This design was run with a modified .lib file in place of the original IHP SG13G2 PDK's. Gate delays, capacitances and power were changed (see the excerpt below), so these are not the results of the original IHP SG13G2. The PDK's .lef, .gds and wire RC files are unchanged.

==> config.mk <==
export PLATFORM = ihp-sg13g2
export DESIGN_NAME = game_frame_scheduler
export DESIGN_NICKNAME = d
export VERILOG_FILES = /design/src/rtl/game_frame_scheduler_pkg.sv /design/src/rtl/game_frame_scheduler_game_state_fsm.sv /design/src/rtl/game_frame_scheduler.sv
export SDC_FILE = /design/constraint.sdc
export NUM_CORES = 1
export LEC_CHECK = 0
export ABC_CLOCK_PERIOD_IN_PS = 3600
export BUFFER_PORTS_ARGS = -buffer_cell sg13g2_buf_2
export CORE_MARGIN = 20
export CORE_UTILIZATION = 54
export DETAILED_ROUTE_END_ITERATION = 6
export GPL_ROUTABILITY_DRIVEN = 0
export LIB_FILES = /design/modified/sg13g2_stdcell_typ_1p20V_25C.lib
export MAX_ROUTING_LAYER = Metal4
export PLACE_DENSITY = 0.9
export SETUP_SLACK_MARGIN = 0.1
export SKIP_LAST_GASP = 1
export SYNTH_ARGS = -nofsm -noshare
export SYNTH_HDL_FRONTEND = slang
export SYNTH_SLANG_ARGS = --single-unit
==> constraint.sdc <==
create_clock -name clk -period 3.6 [get_ports clk]
set_input_delay 0.36 -clock clk [delete_from_list [all_inputs] [get_ports clk]]
set_output_delay 0.36 -clock clk [all_outputs]
set_load 0.005 [all_outputs]
==> src/rtl/game_frame_scheduler_pkg.sv <==
// game_frame_scheduler_pkg: shared widths, game-state and scheduler encodings, screen defaults, renderer colours
package game_frame_scheduler_pkg;
  typedef logic [7:0] ubyte;
  typedef enum logic [1:0] {
    GAME_MENU    = 2'd0,
    GAME_RUNNING = 2'd1,
    GAME_PAUSE   = 2'd2,
    GAME_OVER    = 2'd3
  } game_state_e;
  typedef enum logic [1:0] {
    SCH_IDLE  = 2'd0,
    SCH_SCAN  = 2'd1,
    SCH_FLUSH = 2'd2,
    SCH_TICK  = 2'd3
  } sched_e;
  localparam int SCREEN_W_DEF = 160;
  localparam int SCREEN_H_DEF = 120;
  localparam logic [2:0] COL_BLACK = 3'b000;
  localparam logic [2:0] COL_BLUE  = 3'b001;
  localparam logic [2:0] COL_GREEN = 3'b010;
  localparam logic [2:0] COL_CYAN  = 3'b011;
  localparam logic [2:0] COL_RED   = 3'b100;
  localparam logic [2:0] COL_WHITE = 3'b111;
endpackage

==> src/rtl/game_frame_scheduler_game_state_fsm.sv <==
// game_state_fsm: sticky event flags and the game-state transition table, applied once per frame on tick
module game_state_fsm
  import game_frame_scheduler_pkg::*;
(
  input  logic        clk,
  input  logic        rst,
  input  logic        tick,
  input  logic        start_key,
  input  logic        pause_key,
  input  logic        collision,
  output game_state_e game_state
);
  logic start_q, start_d, pause_q, pause_d, coll_q, coll_d;
  game_state_e state_q, state_d;
  // flags collect events all frame; tick consumes them and drops anything arriving in the same cycle
  always_comb begin
    start_d = tick ? 1'b0 : start_q | start_key;
    pause_d = tick ? 1'b0 : pause_q | pause_key;
    coll_d  = tick ? 1'b0 : coll_q | collision;
    state_d = state_q;
    if (tick)
      case (state_q)
        GAME_MENU:    state_d = start_q ? GAME_RUNNING : GAME_MENU;
        GAME_RUNNING: state_d = coll_q ? GAME_OVER : pause_q ? GAME_PAUSE : GAME_RUNNING;
        GAME_PAUSE:   state_d = pause_q ? GAME_RUNNING : GAME_PAUSE;
        default:      state_d = start_q ? GAME_MENU : GAME_OVER;
      endcase
  end
  // game-state and flag registers
  always_ff @(posedge clk or posedge rst)
    if (rst) begin
      start_q <= 1'b0;
      pause_q <= 1'b0;
      coll_q  <= 1'b0;
      state_q <= GAME_MENU;
    end else begin
      start_q <= start_d;
      pause_q <= pause_d;
      coll_q  <= coll_d;
      state_q <= state_d;
    end
  assign game_state = state_q;
endmodule

==> src/rtl/game_frame_scheduler.sv <==
// game_frame_scheduler: per-frame pixel scan, plot pipeline and frame tick; DINO_FRAME_RATE_LIMIT_EN gates frame starts on a fixed period
module game_frame_scheduler
  import game_frame_scheduler_pkg::*;
#(
  parameter int SCREEN_W     = SCREEN_W_DEF,
  parameter int SCREEN_H     = SCREEN_H_DEF,
  parameter int FRAME_PERIOD = 833333
) (
  input  logic       clk,
  input  logic       reset,
  input  logic       startKey,
  input  logic       pauseKey,
  input  logic       collision,
  input  logic [2:0] colMenu,
  input  logic [2:0] colRun,
  input  logic [2:0] colPause,
  input  logic [2:0] colOver,
  output logic [7:0] x,
  output logic [7:0] y,
  output logic       frameClk,
  output logic [1:0] gameState,
  output logic [7:0] vgaX,
  output logic [7:0] vgaY,
  output logic [2:0] vgaColor,
  output logic       vgaPlot
);
  sched_e st_q, st_d;
  ubyte x_q, x_d, y_q, y_d, vx_q, vx_d, vy_q, vy_d;
  logic plot_q, plot_d, go, last_x, last_y;
  game_state_e gs;
`ifdef DINO_FRAME_RATE_LIMIT_EN
  localparam int PW = $clog2(FRAME_PERIOD + 1);
  logic [PW-1:0] per_q, per_d;
  assign go = per_q == PW'(FRAME_PERIOD - 1);
  // free-running period counter; its wrap cycle is the only moment a frame may start
  always_comb per_d = go ? '0 : per_q + 1'b1;
  // period counter register
  always_ff @(posedge clk or posedge reset)
    if (reset) per_q <= '0;
    else per_q <= per_d;
`else
  assign go = FRAME_PERIOD >= 0;
`endif
  assign last_x = x_q == ubyte'(SCREEN_W - 1);
  assign last_y = y_q == ubyte'(SCREEN_H - 1);
  // scan sequencing: idle, raster scan with x fastest, flush of the last pixel, then the tick
  always_comb begin
    st_d   = st_q;
    x_d    = x_q;
    y_d    = y_q;
    vx_d   = x_q;
    vy_d   = y_q;
    plot_d = st_q == SCH_SCAN;
    case (st_q)
      SCH_IDLE:  st_d = go ? SCH_SCAN : SCH_IDLE;
      SCH_SCAN: begin
        x_d  = last_x ? 8'd0 : x_q + 8'd1;
        y_d  = !last_x ? y_q : last_y ? 8'd0 : y_q + 8'd1;
        st_d = last_x && last_y ? SCH_FLUSH : SCH_SCAN;
      end
      SCH_FLUSH: st_d = SCH_TICK;
      default:   st_d = SCH_IDLE;
    endcase
  end
  // scan state, counters and the one-cycle coordinate-to-plot delay
  always_ff @(posedge clk or posedge reset)
    if (reset) begin
      st_q   <= SCH_IDLE;
      x_q    <= '0;
      y_q    <= '0;
      vx_q   <= '0;
      vy_q   <= '0;
      plot_q <= 1'b0;
    end else begin
      st_q   <= st_d;
      x_q    <= x_d;
      y_q    <= y_d;
      vx_q   <= vx_d;
      vy_q   <= vy_d;
      plot_q <= plot_d;
    end
  game_state_fsm u_game_state_fsm (
    .clk       (clk),
    .rst       (reset),
    .tick      (frameClk),
    .start_key (startKey),
    .pause_key (pauseKey),
    .collision (collision),
    .game_state(gs)
  );
  assign x         = x_q;
  assign y         = y_q;
  assign vgaX      = vx_q;
  assign vgaY      = vy_q;
  assign vgaPlot   = plot_q;
  assign frameClk  = st_q == SCH_TICK;
  assign gameState = gs;
  assign vgaColor  = !plot_q ? 3'd0 :
                     gs == GAME_MENU ? colMenu :
                     gs == GAME_RUNNING ? colRun :
                     gs == GAME_PAUSE ? colPause : colOver;
endmodule

==> ihp-sg13g2_excerpts/config.mk <==
# From ihp-sg13g2/config.mk (excerpt)
# The design's config.mk overrides what is set with ?=.
export DONT_USE_CELLS += \
sg13g2_lgcp_1 \
sg13g2_sighold \
sg13g2_slgcp_1 \
sg13g2_dfrbp_2
export IO_PLACER_V ?= Metal2
export IO_PLACER_H ?= Metal3
export CORE_MARGIN ?= 17.5
export PLACE_DENSITY ?= 0.65
export MIN_ROUTING_LAYER    ?= Metal2
export MAX_ROUTING_LAYER    ?= Metal5
==> ihp-sg13g2_excerpts/tech.lef <==
# From ihp-sg13g2/lef/sg13g2_tech.lef (excerpt)
LAYER Metal1
  TYPE ROUTING ;
  DIRECTION HORIZONTAL ;
  PITCH 0.42 ;
  WIDTH 0.16 ;
END Metal1
LAYER Metal2
  TYPE ROUTING ;
  DIRECTION VERTICAL ;
  PITCH 0.48 ;
  WIDTH 0.20 ;
END Metal2
LAYER Metal3
  TYPE ROUTING ;
  DIRECTION HORIZONTAL ;
  PITCH 0.42 ;
  WIDTH 0.20 ;
END Metal3
LAYER Metal4
  TYPE ROUTING ;
  DIRECTION VERTICAL ;
  PITCH 0.48 ;
  WIDTH 0.20 ;
END Metal4
LAYER Metal5
  TYPE ROUTING ;
  DIRECTION HORIZONTAL ;
  PITCH 0.42 ;
  WIDTH 0.20 ;
END Metal5
# From ihp-sg13g2/lef/sg13g2_stdcell.lef (excerpt)
SITE CoreSite
  CLASS CORE ;
  SIZE 0.48 BY 3.78 ;
END CoreSite
==> ihp-sg13g2_excerpts/setRC.tcl <==
# From ihp-sg13g2/setRC.tcl (excerpt)
# Resistance in kohm and capacitance in pF, per um of wire. Final timing uses extracted values instead.
set_layer_rc -layer Metal2 -resistance 2.53519E-03 -capacitance 1.69121E-04
set_layer_rc -layer Metal3 -resistance 1.54329E-03 -capacitance 1.82832E-04
set_layer_rc -layer Metal4 -resistance 6.31424E-04 -capacitance 1.66454E-04
set_layer_rc -layer Metal5 -resistance 6.84051E-04 -capacitance 8.57431E-05
set_wire_rc -signal -resistance 2.07259E-03 -capacitance 1.73072E-04
set_wire_rc -clock -resistance 2.48603E-03 -capacitance 1.44812E-04
==> ihp-sg13g2_excerpts/modified/cells.lib <==
/* modified .lib: these are not the original PDK's values */
/* An excerpt, not the whole library; the values are the modified ones that the flow read. It holds,
   for a selection of cell families, the type with the most instances after synthesis (run 1). It
   also covers part of the worst setup path after synthesis (run 1). Delay tables are given for some
   arcs of that path, cut to the rows and columns near its slews and loads. Of an arc's conditions,
   only those that set its delay on the path are kept. Further tables are examples, with their first
   few index points only. Other cells, attributes and tables are omitted. */
/* /design/modified/sg13g2_stdcell_typ_1p20V_25C.lib (modified) */
library (sg13g2_stdcell_typ_1p20V_25C) {
  delay_model : table_lookup;
  capacitive_load_unit (1,pf);
  leakage_power_unit : "1pW";
  time_unit : "1ns";
  voltage_unit : "1V";
  nom_voltage : 1.2;
  power_lut_template (POWER_7x7ds1) {
    variable_1 : input_transition_time;
    variable_2 : total_output_net_capacitance;
  }
  lu_table_template (TIMING_DELAY_7x7ds1) {
    variable_1 : input_net_transition;
    variable_2 : total_output_net_capacitance;
  }
  power_lut_template (passive_POWER_7x1ds1) {
    variable_1 : input_transition_time;
  }
  cell (sg13g2_a21oi_1) {
    area : 9.072;
    cell_leakage_power : 96.1607;
    pin (Y) {
      direction : "output";
      function : "!((A1*A2)+B1)";
      timing () {
        related_pin : "A1";
        timing_sense : negative_unate;
        timing_type : combinational;
        cell_rise (TIMING_DELAY_7x7ds1) {
          index_1 ("0.0186, 0.0966");
          index_2 ("0.001, 0.0234, 0.039");
          values ( \
            "0.0844384, 0.321665, 0.483725", \
            "0.130766, 0.380092, 0.542914" \
          );
        }
      }
    }
    pin (A1) {
      direction : "input";
      capacitance : 0.00253169;
    }
    pin (A2) {
      direction : "input";
      capacitance : 0.00256157;
    }
    pin (B1) {
      direction : "input";
      capacitance : 0.00241776;
    }
  }
  cell (sg13g2_and2_1) {
    area : 9.072;
    cell_leakage_power : 81.1899;
    pin (X) {
      direction : "output";
      function : "(A*B)";
    }
    pin (A) {
      direction : "input";
      capacitance : 0.00244086;
    }
    pin (B) {
      direction : "input";
      capacitance : 0.00243468;
    }
  }
  cell (sg13g2_and2_2) {
    area : 10.8864;
    pin (X) {
      direction : "output";
      function : "(A*B)";
      timing () {
        related_pin : "B";
        timing_sense : positive_unate;
        timing_type : combinational;
        cell_rise (TIMING_DELAY_7x7ds1) {
          index_1 ("0.174, 0.3294");
          index_2 ("0.001, 0.0468");
          values ( \
            "0.185098, 0.287878", \
            "0.232483, 0.339987" \
          );
        }
      }
    }
    pin (A) {
      direction : "input";
      capacitance : 0.00243709;
    }
    pin (B) {
      direction : "input";
      capacitance : 0.00245109;
    }
  }
  cell (sg13g2_buf_1) {
    area : 7.2576;
    cell_leakage_power : 51.849;
    pin (X) {
      direction : "output";
      function : "A";
      timing () {
        related_pin : "A";
        timing_sense : positive_unate;
        timing_type : combinational;
        cell_rise (TIMING_DELAY_7x7ds1) {
          index_1 ("0.0186, 0.0966, 0.174");
          index_2 ("0.001, 0.0234, 0.039");
          values ( \
            "0.0680902, 0.157982, 0.217681", \
            "0.113675, 0.204442, 0.264239", \
            "0.14219, 0.233967, 0.29365" \
          );
        }
      }
    }
    pin (A) {
      direction : "input";
      capacitance : 0.00244446;
    }
  }
  cell (sg13g2_dfrbpq_1) {
    area : 48.9888;
    cell_leakage_power : 372.677;
    pin (Q) {
      direction : "output";
      function : "IQ";
      timing () {
        related_pin : "CLK";
        timing_sense : non_unate;
        timing_type : rising_edge;
        cell_rise (TIMING_DELAY_7x7ds1) {
          index_1 ("0.0186, 0.0966, 0.174");
          index_2 ("0.001, 0.0234");
          values ( \
            "0.237594, 0.336765", \
            "0.294702, 0.394747", \
            "0.333719, 0.43358" \
          );
        }
      }
    }
    pin (CLK) {
      direction : "input";
      capacitance : 0.00229883;
      internal_power () {
        rise_power (passive_POWER_7x1ds1) {
          index_1 ("0.0186, 0.0966, 0.174");
          values ( \
            "0.0127038, 0.0122596, 0.0122899" \
          );
        }
      }
    }
    pin (D) {
      direction : "input";
      capacitance : 0.00117828;
    }
    pin (RESET_B) {
      direction : "input";
      capacitance : 0.00422193;
    }
    ff (IQ,IQN) {
      clear : "RESET_B'";
      clocked_on : "CLK";
      next_state : "D";
    }
  }
  cell (sg13g2_inv_1) {
    area : 5.4432;
    cell_leakage_power : 34.6518;
    pin (Y) {
      direction : "output";
      function : "!(A)";
      timing () {
        related_pin : "A";
        timing_sense : negative_unate;
        timing_type : combinational;
        cell_rise (TIMING_DELAY_7x7ds1) {
          index_1 ("0.0186, 0.0966, 0.174");
          index_2 ("0.001, 0.0234, 0.039");
          values ( \
            "0.0261172, 0.107819, 0.162734", \
            "0.0505884, 0.161771, 0.218874", \
            "0.0628133, 0.204508, 0.268271" \
          );
        }
      }
    }
    pin (A) {
      direction : "input";
      capacitance : 0.0028101;
    }
  }
  cell (sg13g2_mux2_1) {
    area : 18.144;
    pin (X) {
      direction : "output";
      function : "(!S*A0)+(S*A1)";
      timing () {
        related_pin : "S";
        timing_sense : negative_unate;
        timing_type : combinational;
        when : "(A0 * !A1)";
        cell_rise (TIMING_DELAY_7x7ds1) {
          index_1 ("0.0966, 0.174, 0.3294");
          index_2 ("0.001, 0.0234");
          values ( \
            "0.275397, 0.403687", \
            "0.31371, 0.441952", \
            "0.368091, 0.496451" \
          );
        }
      }
    }
    pin (A0) {
      direction : "input";
      capacitance : 0.00283616;
    }
    pin (A1) {
      direction : "input";
      capacitance : 0.0029423;
    }
    pin (S) {
      direction : "input";
      capacitance : 0.00515132;
    }
  }
  cell (sg13g2_mux4_1) {
    area : 38.1024;
    cell_leakage_power : 274.335;
    pin (X) {
      direction : "output";
      function : "(A0*(!S0*!S1))+(A1*(S0*!S1))+(A2*(!S0*S1))+(A3*(S0*S1))";
      internal_power () {
        related_pin : "S1";
        rise_power (POWER_7x7ds1) {
          index_1 ("0.0186, 0.0966, 0.174");
          index_2 ("0.001, 0.0234, 0.039");
          values ( \
            "0.00587481, 0.00611118, 0.00614728", \
            "0.0061066, 0.00639289, 0.0064117", \
            "0.00632144, 0.00653798, 0.00659486" \
          );
        }
      }
    }
    pin (A0) {
      direction : "input";
      capacitance : 0.00283805;
    }
    pin (A1) {
      direction : "input";
      capacitance : 0.00281493;
    }
    pin (A2) {
      direction : "input";
      capacitance : 0.00283667;
    }
    pin (A3) {
      direction : "input";
      capacitance : 0.00289967;
    }
    pin (S0) {
      direction : "input";
      capacitance : 0.00841376;
    }
    pin (S1) {
      direction : "input";
      capacitance : 0.00511841;
    }
  }
  cell (sg13g2_nand2_1) {
    area : 7.2576;
    cell_leakage_power : 57.6844;
    pin (Y) {
      direction : "output";
      function : "!(A*B)";
    }
    pin (A) {
      direction : "input";
      capacitance : 0.00288593;
    }
    pin (B) {
      direction : "input";
      capacitance : 0.00297812;
    }
  }
  cell (sg13g2_nand4_1) {
    area : 10.8864;
    pin (Y) {
      direction : "output";
      function : "!(A*B*C*D)";
      timing () {
        related_pin : "D";
        timing_sense : negative_unate;
        timing_type : combinational;
        cell_fall (TIMING_DELAY_7x7ds1) {
          index_1 ("0.0186, 0.0966");
          index_2 ("0.001, 0.0234");
          values ( \
            "0.145174, 0.456558", \
            "0.190389, 0.507474" \
          );
        }
      }
    }
    pin (A) {
      direction : "input";
      capacitance : 0.00287103;
    }
    pin (B) {
      direction : "input";
      capacitance : 0.00301034;
    }
    pin (C) {
      direction : "input";
      capacitance : 0.00302907;
    }
    pin (D) {
      direction : "input";
      capacitance : 0.00299934;
    }
  }
  cell (sg13g2_nor2_1) {
    area : 7.2576;
    cell_leakage_power : 60.5342;
    pin (Y) {
      direction : "output";
      function : "!(A+B)";
      internal_power () {
        related_pin : "B";
        rise_power (POWER_7x7ds1) {
          index_1 ("0.0186, 0.0966, 0.174");
          index_2 ("0.001, 0.0234, 0.039");
          values ( \
            "0.00203968, 0.00242118, 0.00242347", \
            "0.00196351, 0.00218989, 0.00222233", \
            "0.00210421, 0.0021697, 0.00218708" \
          );
        }
      }
    }
    pin (A) {
      direction : "input";
      capacitance : 0.00291905;
    }
    pin (B) {
      direction : "input";
      capacitance : 0.0028023;
    }
  }
  cell (sg13g2_nor4_2) {
    area : 21.7728;
    pin (Y) {
      direction : "output";
      function : "!(A+B+C+D)";
      timing () {
        related_pin : "D";
        timing_sense : negative_unate;
        timing_type : combinational;
        cell_rise (TIMING_DELAY_7x7ds1) {
          index_1 ("0.0186, 0.0966, 0.174");
          index_2 ("0.001, 0.0468");
          values ( \
            "0.0647565, 0.353511", \
            "0.0899987, 0.380152", \
            "0.108586, 0.408549" \
          );
        }
      }
    }
    pin (A) {
      direction : "input";
      capacitance : 0.00552852;
    }
    pin (B) {
      direction : "input";
      capacitance : 0.00548847;
    }
    pin (C) {
      direction : "input";
      capacitance : 0.00544518;
    }
    pin (D) {
      direction : "input";
      capacitance : 0.00531261;
    }
  }
  cell (sg13g2_o21ai_1) {
    area : 9.072;
    cell_leakage_power : 60.7872;
    pin (Y) {
      direction : "output";
      function : "!((A1+A2)*B1)";
      timing () {
        related_pin : "A1";
        timing_sense : negative_unate;
        timing_type : combinational;
        cell_rise (TIMING_DELAY_7x7ds1) {
          index_1 ("0.0186, 0.0966, 0.174");
          index_2 ("0.001, 0.0234, 0.039");
          values ( \
            "0.0868939, 0.290715, 0.430279", \
            "0.123953, 0.332842, 0.472774", \
            "0.148049, 0.368895, 0.509339" \
          );
        }
      }
    }
    pin (A1) {
      direction : "input";
      capacitance : 0.00256238;
    }
    pin (A2) {
      direction : "input";
      capacitance : 0.00253886;
    }
    pin (B1) {
      direction : "input";
      capacitance : 0.00243932;
    }
  }
  cell (sg13g2_or2_1) {
    area : 9.072;
    cell_leakage_power : 79.2775;
    pin (X) {
      direction : "output";
      function : "(A+B)";
      timing () {
        related_pin : "A";
        timing_sense : positive_unate;
        timing_type : combinational;
        cell_rise (TIMING_DELAY_7x7ds1) {
          index_1 ("0.0186, 0.0966, 0.174");
          index_2 ("0.001, 0.0234, 0.039");
          values ( \
            "0.0946961, 0.205533, 0.2785", \
            "0.157131, 0.268847, 0.341904", \
            "0.197395, 0.310572, 0.383559" \
          );
        }
      }
    }
    pin (A) {
      direction : "input";
      capacitance : 0.00264156;
    }
    pin (B) {
      direction : "input";
      capacitance : 0.00245792;
    }
  }
  cell (sg13g2_xnor2_1) {
    area : 14.5152;
    cell_leakage_power : 101.279;
    pin (Y) {
      direction : "output";
      function : "!(A^B)";
      timing () {
        related_pin : "A";
        timing_sense : non_unate;
        timing_type : combinational;
        cell_rise (TIMING_DELAY_7x7ds1) {
          index_1 ("0.0186, 0.0966");
          index_2 ("0.001, 0.0234");
          values ( \
            "0.106616, 0.365373", \
            "0.160598, 0.428423" \
          );
        }
      }
    }
    pin (A) {
      direction : "input";
      capacitance : 0.00505961;
    }
    pin (B) {
      direction : "input";
      capacitance : 0.00457948;
    }
  }
}
Results with the modified .lib:
Use of the excerpt's cells after synthesis (run 1)
{"lib_cell": "dfrbpq_1", "n": 40, "total_area_um2": 1959.6}
{"lib_cell": "nor2_1", "n": 14, "total_area_um2": 101.6}
{"lib_cell": "nand2_1", "n": 9, "total_area_um2": 65.3}
{"lib_cell": "o21ai_1", "n": 7, "total_area_um2": 63.5}
{"lib_cell": "xnor2_1", "n": 6, "total_area_um2": 87.1}
{"lib_cell": "and2_1", "n": 5, "total_area_um2": 45.4}
{"lib_cell": "a21oi_1", "n": 4, "total_area_um2": 36.3}
{"lib_cell": "inv_1", "n": 4, "total_area_um2": 21.8}
{"lib_cell": "mux4_1", "n": 3, "total_area_um2": 114.3}
{"lib_cell": "mux2_1", "n": 3, "total_area_um2": 54.4}
{"lib_cell": "buf_1", "n": 3, "total_area_um2": 21.8}
{"lib_cell": "nand4_1", "n": 2, "total_area_um2": 21.8}
{"lib_cell": "nor4_2", "n": 1, "total_area_um2": 21.8}
{"lib_cell": "and2_2", "n": 1, "total_area_um2": 10.9}
{"lib_cell": "or2_1", "n": 1, "total_area_um2": 9.1}
{"lib_cell": "types not in the excerpt (13)", "n": 26, "total_area_um2": 317.4}
{"lib_cell": "total", "n": 129, "total_area_um2": 2952.0}

Slew, load and delay along the worst setup path after synthesis (run 1)
OpenSTA, ideal clock, no wires.
{"block": "synth_launch", "path_kind": "register to register", "launch_clock_arrival_ns": 0.0000}
{"lib_cell": "dfrbpq_1", "pins": "CLK -> Q", "edge_in_out": "rise -> rise", "input_transition_ns": 0.0000, "output_load_pF": 0.0224, "arc_delay_ns": 0.3186, "out_arrival_ns": 0.3186}
{"lib_cell": "nand3_1", "pins": "A -> Y", "edge_in_out": "rise -> fall", "input_transition_ns": 0.1511, "output_load_pF": 0.0051, "arc_delay_ns": 0.1935, "out_arrival_ns": 0.5121}
{"lib_cell": "nor4_2", "pins": "D -> Y", "edge_in_out": "fall -> rise", "input_transition_ns": 0.1540, "output_load_pF": 0.0111, "arc_delay_ns": 0.1696, "out_arrival_ns": 0.6817}
{"lib_cell": "and2_2", "pins": "B -> X", "edge_in_out": "rise -> rise", "input_transition_ns": 0.1743, "output_load_pF": 0.0147, "arc_delay_ns": 0.2160, "out_arrival_ns": 0.8978}
{"lib_cell": "nand4_1", "pins": "D -> Y", "edge_in_out": "rise -> fall", "input_transition_ns": 0.0659, "output_load_pF": 0.0051, "arc_delay_ns": 0.2302, "out_arrival_ns": 1.1280}
{"lib_cell": "mux2_1", "pins": "S -> X", "edge_in_out": "fall -> rise", "input_transition_ns": 0.1960, "output_load_pF": 0.0012, "arc_delay_ns": 0.3224, "out_arrival_ns": 1.4504}
{"block": "synth_capture", "arrival_ns": 1.4504, "required_time_ns": 3.4068, "slack_ns": 1.9564}

Results with the modified .lib:
==> results of run 1 <==
## power by group
part / total (mW) / switching, mW / internal, mW
clock network: 0.160 / 0.0806 / 0.0789
registers: 0.667 / 0.0000000000000000445 / 0.667
logic: 0.0146 / 0.00778 / 0.00685
## worst max-delay path: cells and delay by family, from the launching register on
kind	cells	cell delay, ns
buffers and inverters	1	0.11
AND/OR/NAND/NOR	1	0.14
multiplexers	1	0.59
flip-flops	1	0.49
## layout make-up
cell class,count,area [um2]
Timing Repair Buffer,63,557
Inverter,4,21.8
Multi-Input combinational cell,81,925
Sequential cell,40,1960
Fill cell,226,1400
Clock buffer,9,131
## placed cells by master, fill, tap and decap left out, types with 3 or more instances in the layout
cell type | synthesis | routed
a21oi_1 | 4 | 4
and2_1 | 5 | 5
and4_1 | 4 | 4
buf_1 | 3 | 8
buf_2 | 0 | 55
buf_4 | 0 | 9
dfrbpq_1 | 40 | 40
inv_1 | 4 | 4
mux2_1 | 3 | 3
mux4_1 | 3 | 3
nand2_1 | 9 | 9
nand3_1 | 4 | 4
nor2_1 | 14 | 14
o21ai_1 | 7 | 7
xnor2_1 | 6 | 6
xor2_1 | 4 | 4
## per-layer routing
metal	vias to the layer above	GRT usage, %	part of all wire (%)
Metal2	527	15.5	54
Metal4	0	0	2.3
Metal5	-	-	0
Metal1	617	-	-
Metal3	25	9.11	44
## registers in the layout, indices dropped and copies added, names as in the netlist, 2 cells and up
name                         flops
y                                8
x                                8
u_game_state_fsm.game_state      2
vgaX                             8
st_q                             2
vgaY                             8
## through the flow
stage / instance area (um2) / worst slack [ns] / std cells
after global placement: 3460 / 1.90 / 188
final: 3590 / 1.61 / 197
after global routing: 3590 / 1.51 / 197
after floorplan: 2950 / 1.96 / 129
after CTS: 3590 / 1.59 / 197
after detailed placement: 3460 / 1.77 / 188
## kinds of logic after synthesis
| family | Yosys count | synth area share (%) |
|---|---|---|
| DFF | 40 | 66.4 |
| muxes | 6 | 5.72 |
| AOI/OAI and AO/OA | 15 | 4.98 |
| xor gates and xnor gates | 10 | 4.92 |
| buffers and inverters | 8 | 2.27 |
| and+or+nand+nor | 50 | 15.7 |
## path summary, 6_finish.rpt
kind	cells after the start	startpoint	slack [ns]	endpoint
min reg2reg	0	x[7]	0.37	vgaX[7]
max	3	u_game_state_fsm.game_state[0]	1.61	vgaColor[0]
min	3	collision	0.25	u_game_state_fsm.coll_q
max reg2reg	5	x[2]	1.76	y[3]
min in group asynchronous	2	reset	0.49	u_game_state_fsm.game_state[0]
max in group asynchronous	5	reset	2.26	vgaY[0]
==> results.sh, run 1 <==
export IMPL_h_tree_depth=3
export IMPL_totalWireLength_mm=5.30
export IMPL_yosysMostFrequentCell="dfrbpq_1"
export IMPL_clock_path_buffers=2
export IMPL_drt_iter0_markers=92
export IMPL_clkSinkCount=40
export IMPL_crit_chain="mux4_1, and2_1, buf_2"
export IMPL_syn_area_per_cell_um2=22.9
export IMPL_report_power_total_uw=842
export IMPL_synth_yosys_seq_area_share_pct=66.4
export IMPL_start_util_pct=59.1
export IMPL_fin_skew_ns=0.00496
export IMPL_critical_path_required_ns=3.24
export IMPL_io_buffers=55
export IMPL_clock_fmax_mhz=502
export IMPL_setup_viol=0
export IMPL_synth_common_cells="dfrbpq_1, nor2_1, nand2_1, o21ai_1, xnor2_1"
export IMPL_grt_first_pass_wirelength_mm=8.11
export IMPL_rows=18
export IMPL_metal3_length_mm=2.34
export IMPL_drt_first_pass_iters=4
export IMPL_cap_violations=0
export IMPL_status="completed"
export IMPL_dieArea_um2=13000
export IMPL_cts_clk_slew_worst_paths_ns=0.05
export IMPL_cts_setup_buffers=0
export IMPL_drv_fanout=0
export IMPL_ctsResizeCount=0
export IMPL_viasPerCell=5.93
export IMPL_cts_buffers=9
export IMPL_cts_tree="done"
export IMPL_ys_warn_count=1
export IMPL_hold_class="in -> reg"
export IMPL_ant_nets=0
export IMPL_cp_max_fo=8
export IMPL_grt_max_degree=9
export IMPL_syn_area_um2=2950
export IMPL_grt_util_all_layers_pct=8.29
export IMPL_core_um2=5000
export IMPL_synth_net_count=146
export IMPL_crit_path_start_kind="register"
export IMPL_slowest_delay_ns=0.59
export IMPL_tightest_slew_ns=0.406
export IMPL_endpoint_kind="output port"
export IMPL_grt_pass1_vias=1188
export IMPL_die_y_um=114
export IMPL_slew_headroom_pct=83.8
export IMPL_post_route_util_pct=71.9
export IMPL_tap_cells=0
export IMPL_grt_overflow=0
export IMPL_yosysUniqueCellTypes=28
export IMPL_root_buffer="buf_4"
export IMPL_syn_inst=129
export IMPL_leakage_nw=86.4
export IMPL_arrival_ns=1.63
export IMPL_synth_area_leaders="dfrbpq_1, mux4_1, nor2_1"
export IMPL_criticalPathCategory="reg -> out"
export IMPL_die_x_um=114
export IMPL_period_minus_slack_ns=1.99
export IMPL_cp_slowest_cell="mux4_1"
export IMPL_post_route_period_util_pct=55.4
export IMPL_wl_metal4_um=121
export IMPL_synth_seq_cells=40
export IMPL_antenna_found_initial=0
export IMPL_p_per_area_nw_per_um2=234
export IMPL_num_vias=1169
export IMPL_yosysTopAreaCellShare_pct=66.4
export IMPL_insertedDiodeCount=0
export IMPL_area_growth_pct=21.8
export IMPL_dp_hpwl_mm=4.25
export IMPL_synth_flop_cell="dfrbpq_1"
export IMPL_drt_metal2_wl_mm=2.84
export IMPL_ir_drop_v=0.00123
export IMPL_synth_top_cell_by_area="dfrbpq_1"
export IMPL_fin_nets=216
export IMPL_drive_gt1_share_pct=34.0
export IMPL_finalHoldViolations=0
export IMPL_final_setup_tns_ns=0
export IMPL_io_pins=56
export IMPL_maxSlewViolCount=0
export IMPL_whs_ns=0.252
export IMPL_cts_hold_buf=0
export IMPL_rsz0062_at_grt="no"
export IMPL_clk_latency_ns=0.32
export IMPL_routedWlPerCell_um=26.9
export IMPL_drc_errors=0
Note: power is estimated with default switching activity, not from simulation.
==> run 2: changes to the inputs <==
Settings changed: ABC_CLOCK_PERIOD_IN_PS 3600 to 1800, CORE_UTILIZATION 54 to 46, PLACE_DENSITY 0.9 to 0.81.
Clock period 3.6 ns to 1.8 ns, I/O delays scaled along.
Results with the modified .lib:
==> run 2 against run 1 <==
- clock skew is essentially flat
- register-to-register slack lost 1.6 ns
- via count grew 2.2%
- critical path type is now reg -> reg
- largest power group unchanged
- worst setup slack lost 1.4 ns
- combinational power grew 100%
- non-clock buffer count grew 10
- flip-flop and latch count is the same
- highest routed layer unchanged
- sequential power grew 99%
==> results.sh, run 2 (synthesis gave the netlist of run 1 again) <==
export IMPL_arrival_ns=1.76
export IMPL_die_x_um=120
export IMPL_viasPerCell=5.77
export IMPL_num_vias=1195
export IMPL_root_buffer="buf_4"
export IMPL_antenna_found_initial=0
export IMPL_cp_max_fo=5
export IMPL_fin_skew_ns=0.00510
export IMPL_critical_path_required_ns=1.94
export IMPL_io_pins=56
export IMPL_reg2reg_depth=5
export IMPL_rows=20
export IMPL_clock_path_buffers=2
export IMPL_grt_pass1_vias=1262
export IMPL_ir_drop_v=0.00291
export IMPL_drc_errors=0
export IMPL_r2r_start="x[4]"
export IMPL_maxSlewViolCount=0
export IMPL_dp_hpwl_mm=4.48
export IMPL_period_minus_slack_ns=1.62
export IMPL_crit_path_start_kind="register"
export IMPL_grt_util_all_layers_pct=7.71
export IMPL_cts_tree="done"
export IMPL_grt_overflow=0
export IMPL_tightest_slew_ns=0.280
export IMPL_post_route_period_util_pct=90.2
export IMPL_clock_fmax_mhz=616
export IMPL_clk_latency_ns=0.32
export IMPL_rsz0062_at_grt="yes"
export IMPL_cts_clk_slew_worst_paths_ns=0.05
export IMPL_totalWireLength_mm=5.55
export IMPL_drv_fanout=0
export IMPL_status="completed"
export IMPL_grt_first_pass_wirelength_mm=8.45
export IMPL_hold_depth=3
export IMPL_drt_iter0_markers=70
export IMPL_hold_start="collision"
export IMPL_finalHoldViolations=0
export IMPL_h_tree_depth=3
export IMPL_leakage_nw=135
export IMPL_cts_buffers=9
export IMPL_start_util_pct=49.0
export IMPL_tap_cells=0
export IMPL_io_buffers=55
export IMPL_drt_first_pass_iters=4
export IMPL_core_um2=6020
export IMPL_final_setup_tns_ns=0
export IMPL_slew_headroom_pct=88.8
export IMPL_dieArea_um2=14400
export IMPL_r2r_slack_ns=0.18
export IMPL_hold_class="in -> reg"
export IMPL_final_cell_mix="buf_2, dfrbpq_1, buf_1, nor2_1"
export IMPL_final_common_cell="buf_2"
export IMPL_endpoint_kind="register"
export IMPL_drive_gt1_share_pct=34.8
export IMPL_routedWlPerCell_um=26.8
export IMPL_grt_max_degree=9
export IMPL_setup_viol=0
export IMPL_p_per_area_nw_per_um2=459
export IMPL_insertedDiodeCount=0
export IMPL_fin_nets=226
export IMPL_cap_violations=0
export IMPL_ant_nets=0
export IMPL_area_growth_pct=24.8
export IMPL_die_y_um=120
export IMPL_clkSinkCount=40
export IMPL_post_route_util_pct=61.1
export IMPL_hold_path_endpoint="u_game_state_fsm.coll_q"
export IMPL_criticalPathCategory="reg -> reg"
export IMPL_worstReg2RegEnd="y[3]"
run 2: changes by cell type in the layout (fill, tap and decap cells not counted):
cell / previous run / this run
and3_1: 1 / 0
and3_2: 0 / 1
and4_1: 4 / 3
and4_2: 0 / 1
buf_1: 8 / 18
dfrbpq_1: 40 / 38
dfrbpq_2: 0 / 2
nor4_1: 1 / 0
nor4_2: 1 / 2
run 2: critical path, cell delays in order (launching register included):
cell and delay [ns]:
dfrbpq_1 0.30, nand3_1 0.18, nor4_2 0.18, and2_2 0.24
nand4_1 0.20, mux2_1 0.33
run 2: through the flow:
step | setup WS (ns) | power [mW] | cells | area (um2) | hold WS, ns
floorplan | 0.156 | 1.37 | 129 | 2950 | 0.309
global placement | 0.187 | 1.38 | 197 | 3530 | 0.338
detailed placement | 0.116 | 1.38 | 197 | 3530 | 0.346
CTS | 0.129 | 1.70 | 206 | 3660 | 0.0591
global route | 0.0552 | 1.74 | 207 | 3680 | 0.0675
finish | 0.177 | 1.69 | 207 | 3680 | 0.0735
run 2: how the worst max path moves through the flow:
| stage | startpoint | slack, ns | endpoint | cells after the start |
|---|---|---|---|---|
| 6_report | x[4] | 0.18 | y[3] | 5 |
| 5_1_grt | x[3] | 0.06 | y[3] | 5 |
| 4_1_cts | st_q[0] | 0.13 | y[3] | 5 |
| 3_5_place_dp | st_q[0] | 0.12 | y[3] | 5 |
| 3_3_place_gp | st_q[0] | 0.19 | y[3] | 5 |
| 2_1_floorplan | x[2] | 0.16 | y[3] | 5 |
run 2: layout make-up:
type | count | area (um2)
multi-input cells | 81 | 938
fillers | 312 | 2340
clock buffers | 9 | 131
inverters | 4 | 21.8
repair buffers | 73 | 630
flip-flops and latches | 40 | 1960
run 2: metal layers:
layer | global-route usage [%] | wire length [um] | vias to the layer above
Metal1 | - | - | 636
Metal4 | 0 | 82 | 0
Metal5 | - | 0 | -
Metal2 | 14.9 | 3190 | 547
Metal3 | 8.12 | 2280 | 12
run 2: power breakdown:
| group | switching (mW) | internal [mW] |
|---|---|---|
| Clock | 0.169 | 0.158 |
| Combinational | 0.0156 | 0.0140 |
| Sequential | 0.0000000000000000914 | 1.33 |
| Total | 0.184 | 1.51 |
run 2: repair_timing:
item | 4_1_cts | 5_1_grt
gates cloned | 0 | 0
setup buffers | 0 | 1
setup endpoints to repair | 4 | 10
resized for setup | 1 | 4
hold buffers | 0 | 0
pin swaps | 1 | 0
==> run 3: changes to the inputs <==
Settings changed: ABC_CLOCK_PERIOD_IN_PS 1800 to 1650, CORE_UTILIZATION 46 to 50, PLACE_DENSITY 0.81 to 0.84.
Clock period 1.8 ns to 1.65 ns, I/O delays scaled along.
Results with the modified .lib:
==> run 3 against run 2 <==
- the flow now finishes with violations (setup timing)
- clock skew barely moved
- non-clock buffer count rose by 13
- global-route usage rose by 0.81 points
- via count rose by 12%
- maximum frequency fell by 1.8%
- register-to-register slack got worse by 0.18 ns
- worst setup slack got worse by 0.18 ns
- clock-buffer cell count rose by 7
==> results.sh, run 3 (synthesis gave the netlist of run 1 again) <==
export IMPL_critical_path_buf_inv_count=0
export IMPL_slowest_delay_ns=0.34
export IMPL_io_buffers=55
export IMPL_routedWlPerCell_um=27.1
export IMPL_clkSinkCount=40
export IMPL_path_depth=5
export IMPL_arrival_ns=1.78
export IMPL_die_y_um=117
export IMPL_clock_path_buffers=2
export IMPL_crit_chain="nand3_1, nor4_2, and2_2, nand4_1, mux2_1"
export IMPL_maxSlewViolCount=0
export IMPL_root_buffer="buf_4"
export IMPL_cts_tree="done"
export IMPL_seqCellArea_um2=1970
export IMPL_hold_class="in -> reg"
export IMPL_die_x_um=117
export IMPL_drt_first_pass_iters=5
export IMPL_r2r_start="x[4]"
export IMPL_fin_area_um2=3870
export IMPL_cts_clk_slew_worst_paths_ns=0.06
export IMPL_grt_overflow=0
export IMPL_ir_drop_v=0.00630
export IMPL_leakage_nw=98.2
export IMPL_multi_input_comb_area_um2=953
export IMPL_post_place_ws_ns=0.0298
export IMPL_final_common_cell="buf_2"
export IMPL_endpoint="y[3]"
export IMPL_whs_ns=0.0688
export IMPL_fin_skew_ns=0.00506
export IMPL_drc_errors=0
export IMPL_antenna_found_initial=0
export IMPL_core_um2=5480
export IMPL_start_util_pct=53.9
export IMPL_rows=19
export IMPL_hold_start="collision"
export IMPL_cap_violations=0
export IMPL_critical_path_required_ns=1.78
export IMPL_ant_nets=0
export IMPL_drive_gt1_share_pct=37.4
export IMPL_r2r_slack_ns=-0.003
export IMPL_viasPerCell=5.87
export IMPL_post_route_period_util_pct=100
export IMPL_drt_iter0_markers=103
export IMPL_cp_max_fo=4
export IMPL_worstReg2RegEnd="y[3]"
export IMPL_final_cell_mix="buf_2, dfrbpq_1, buf_1, nor2_1, buf_4"
export IMPL_setup_viol=1
export IMPL_totalWireLength_mm=6.14
export IMPL_criticalPathCategory="reg -> reg"
export IMPL_place_area_um2=3580
export IMPL_grt_first_pass_wirelength_mm=9.17
export IMPL_finalHoldViolations=0
export IMPL_rsz0062_at_grt="yes"
export IMPL_slew_headroom_pct=89.3
export IMPL_cts_hold_buf=0
export IMPL_clock_fmax_mhz=605
export IMPL_clk_latency_ns=0.32
export IMPL_endpoint_kind="register"
export IMPL_status="complete, but fails checks"
export IMPL_cts_buffers=9
export IMPL_h_tree_depth=3
export IMPL_io_pins=56
export IMPL_insertedDiodeCount=0
export IMPL_path_delay_family="simple AND/OR/NAND/NOR gates"
export IMPL_num_vias=1333
export IMPL_dp_hpwl_mm=4.69
export IMPL_dieArea_um2=13700
export IMPL_violations="setup timing"
export IMPL_drv_fanout=0
export IMPL_area_growth_pct=31.2
export IMPL_report_power_total_mw=1.90
export IMPL_reg2reg_depth=5
export IMPL_grt_max_degree=9
export IMPL_num_fill_cells=250
export IMPL_cp_slowest_cell="mux2_1"
export IMPL_crit_path_start_kind="register"
export IMPL_tightest_slew_ns=0.269
export IMPL_period_minus_slack_ns=1.65
export IMPL_grt_pass1_vias=1271
export IMPL_worstSetupStartpoint="x[4]"
export IMPL_post_route_util_pct=70.7
export IMPL_hold_depth=3
export IMPL_grt_util_all_layers_pct=8.53
export IMPL_timing_final_ws_setup_ns=-0.00267
export IMPL_fin_nets=239
export IMPL_p_per_area_nw_per_um2=491
export IMPL_tap_cells=0
## run 3: per-layer routing
layer	global-route usage (%)	part of all wire [%]	wire length, um	vias up
Metal1	-	-	-	670
Metal4	0	3.7	228	0
Metal3	7.32	34	2070	52
Metal5	-	0	0	-
Metal2	18.7	63	3850	611
## run 3: power by group
group / switching (mW) / internal (mW)
Clock: 0.201 / 0.214
Sequential: 0.000000000000000104 / 1.46
Combinational: 0.0174 / 0.0160
## run 3: through the flow
stage,TNS (ns),cells
3_3_place_gp,0,203
3_5_place_dp,0,203
6_report,-0.00267,227
5_1_grt,-0.310,227
4_1_cts,0,223
2_1_floorplan,0,129
## run 3: repair_timing
item                                    4_1_cts  5_1_grt
endpoints found under the setup margin        9       17
setup buffers                                 4        4
gates resized for setup                       5        9
pin swaps                                     5        7
## run 3: area by class of cell
| class | count | area share, % |
|---|---|---|
| Clock buffer | 16 | 4.68 |
| Sequential cell | 40 | 50.8 |
| Timing Repair Buffer | 86 | 19.3 |
| Inverter | 4 | 0.562 |
| Multi-Input combinational cell | 81 | 24.6 |
## run 3: worst min path at each step
stage,slack (ns),end
after detailed placement,0.36,vgaY[2]
after floorplan,0.29,u_game_state_fsm.coll_q
after global routing,0.05,u_game_state_fsm.coll_q
after CTS,0.06,u_game_state_fsm.coll_q
final,0.07,u_game_state_fsm.coll_q
after global placement,0.35,vgaX[7]
## run 3: worst register-to-register path, stage by stage, from the launching register on
cell and delay (ns):
dfrbpq_2 0.30, nand3_1 0.18, nor4_2 0.21, and2_2 0.22, nand4_1 0.22, mux2_1 0.34
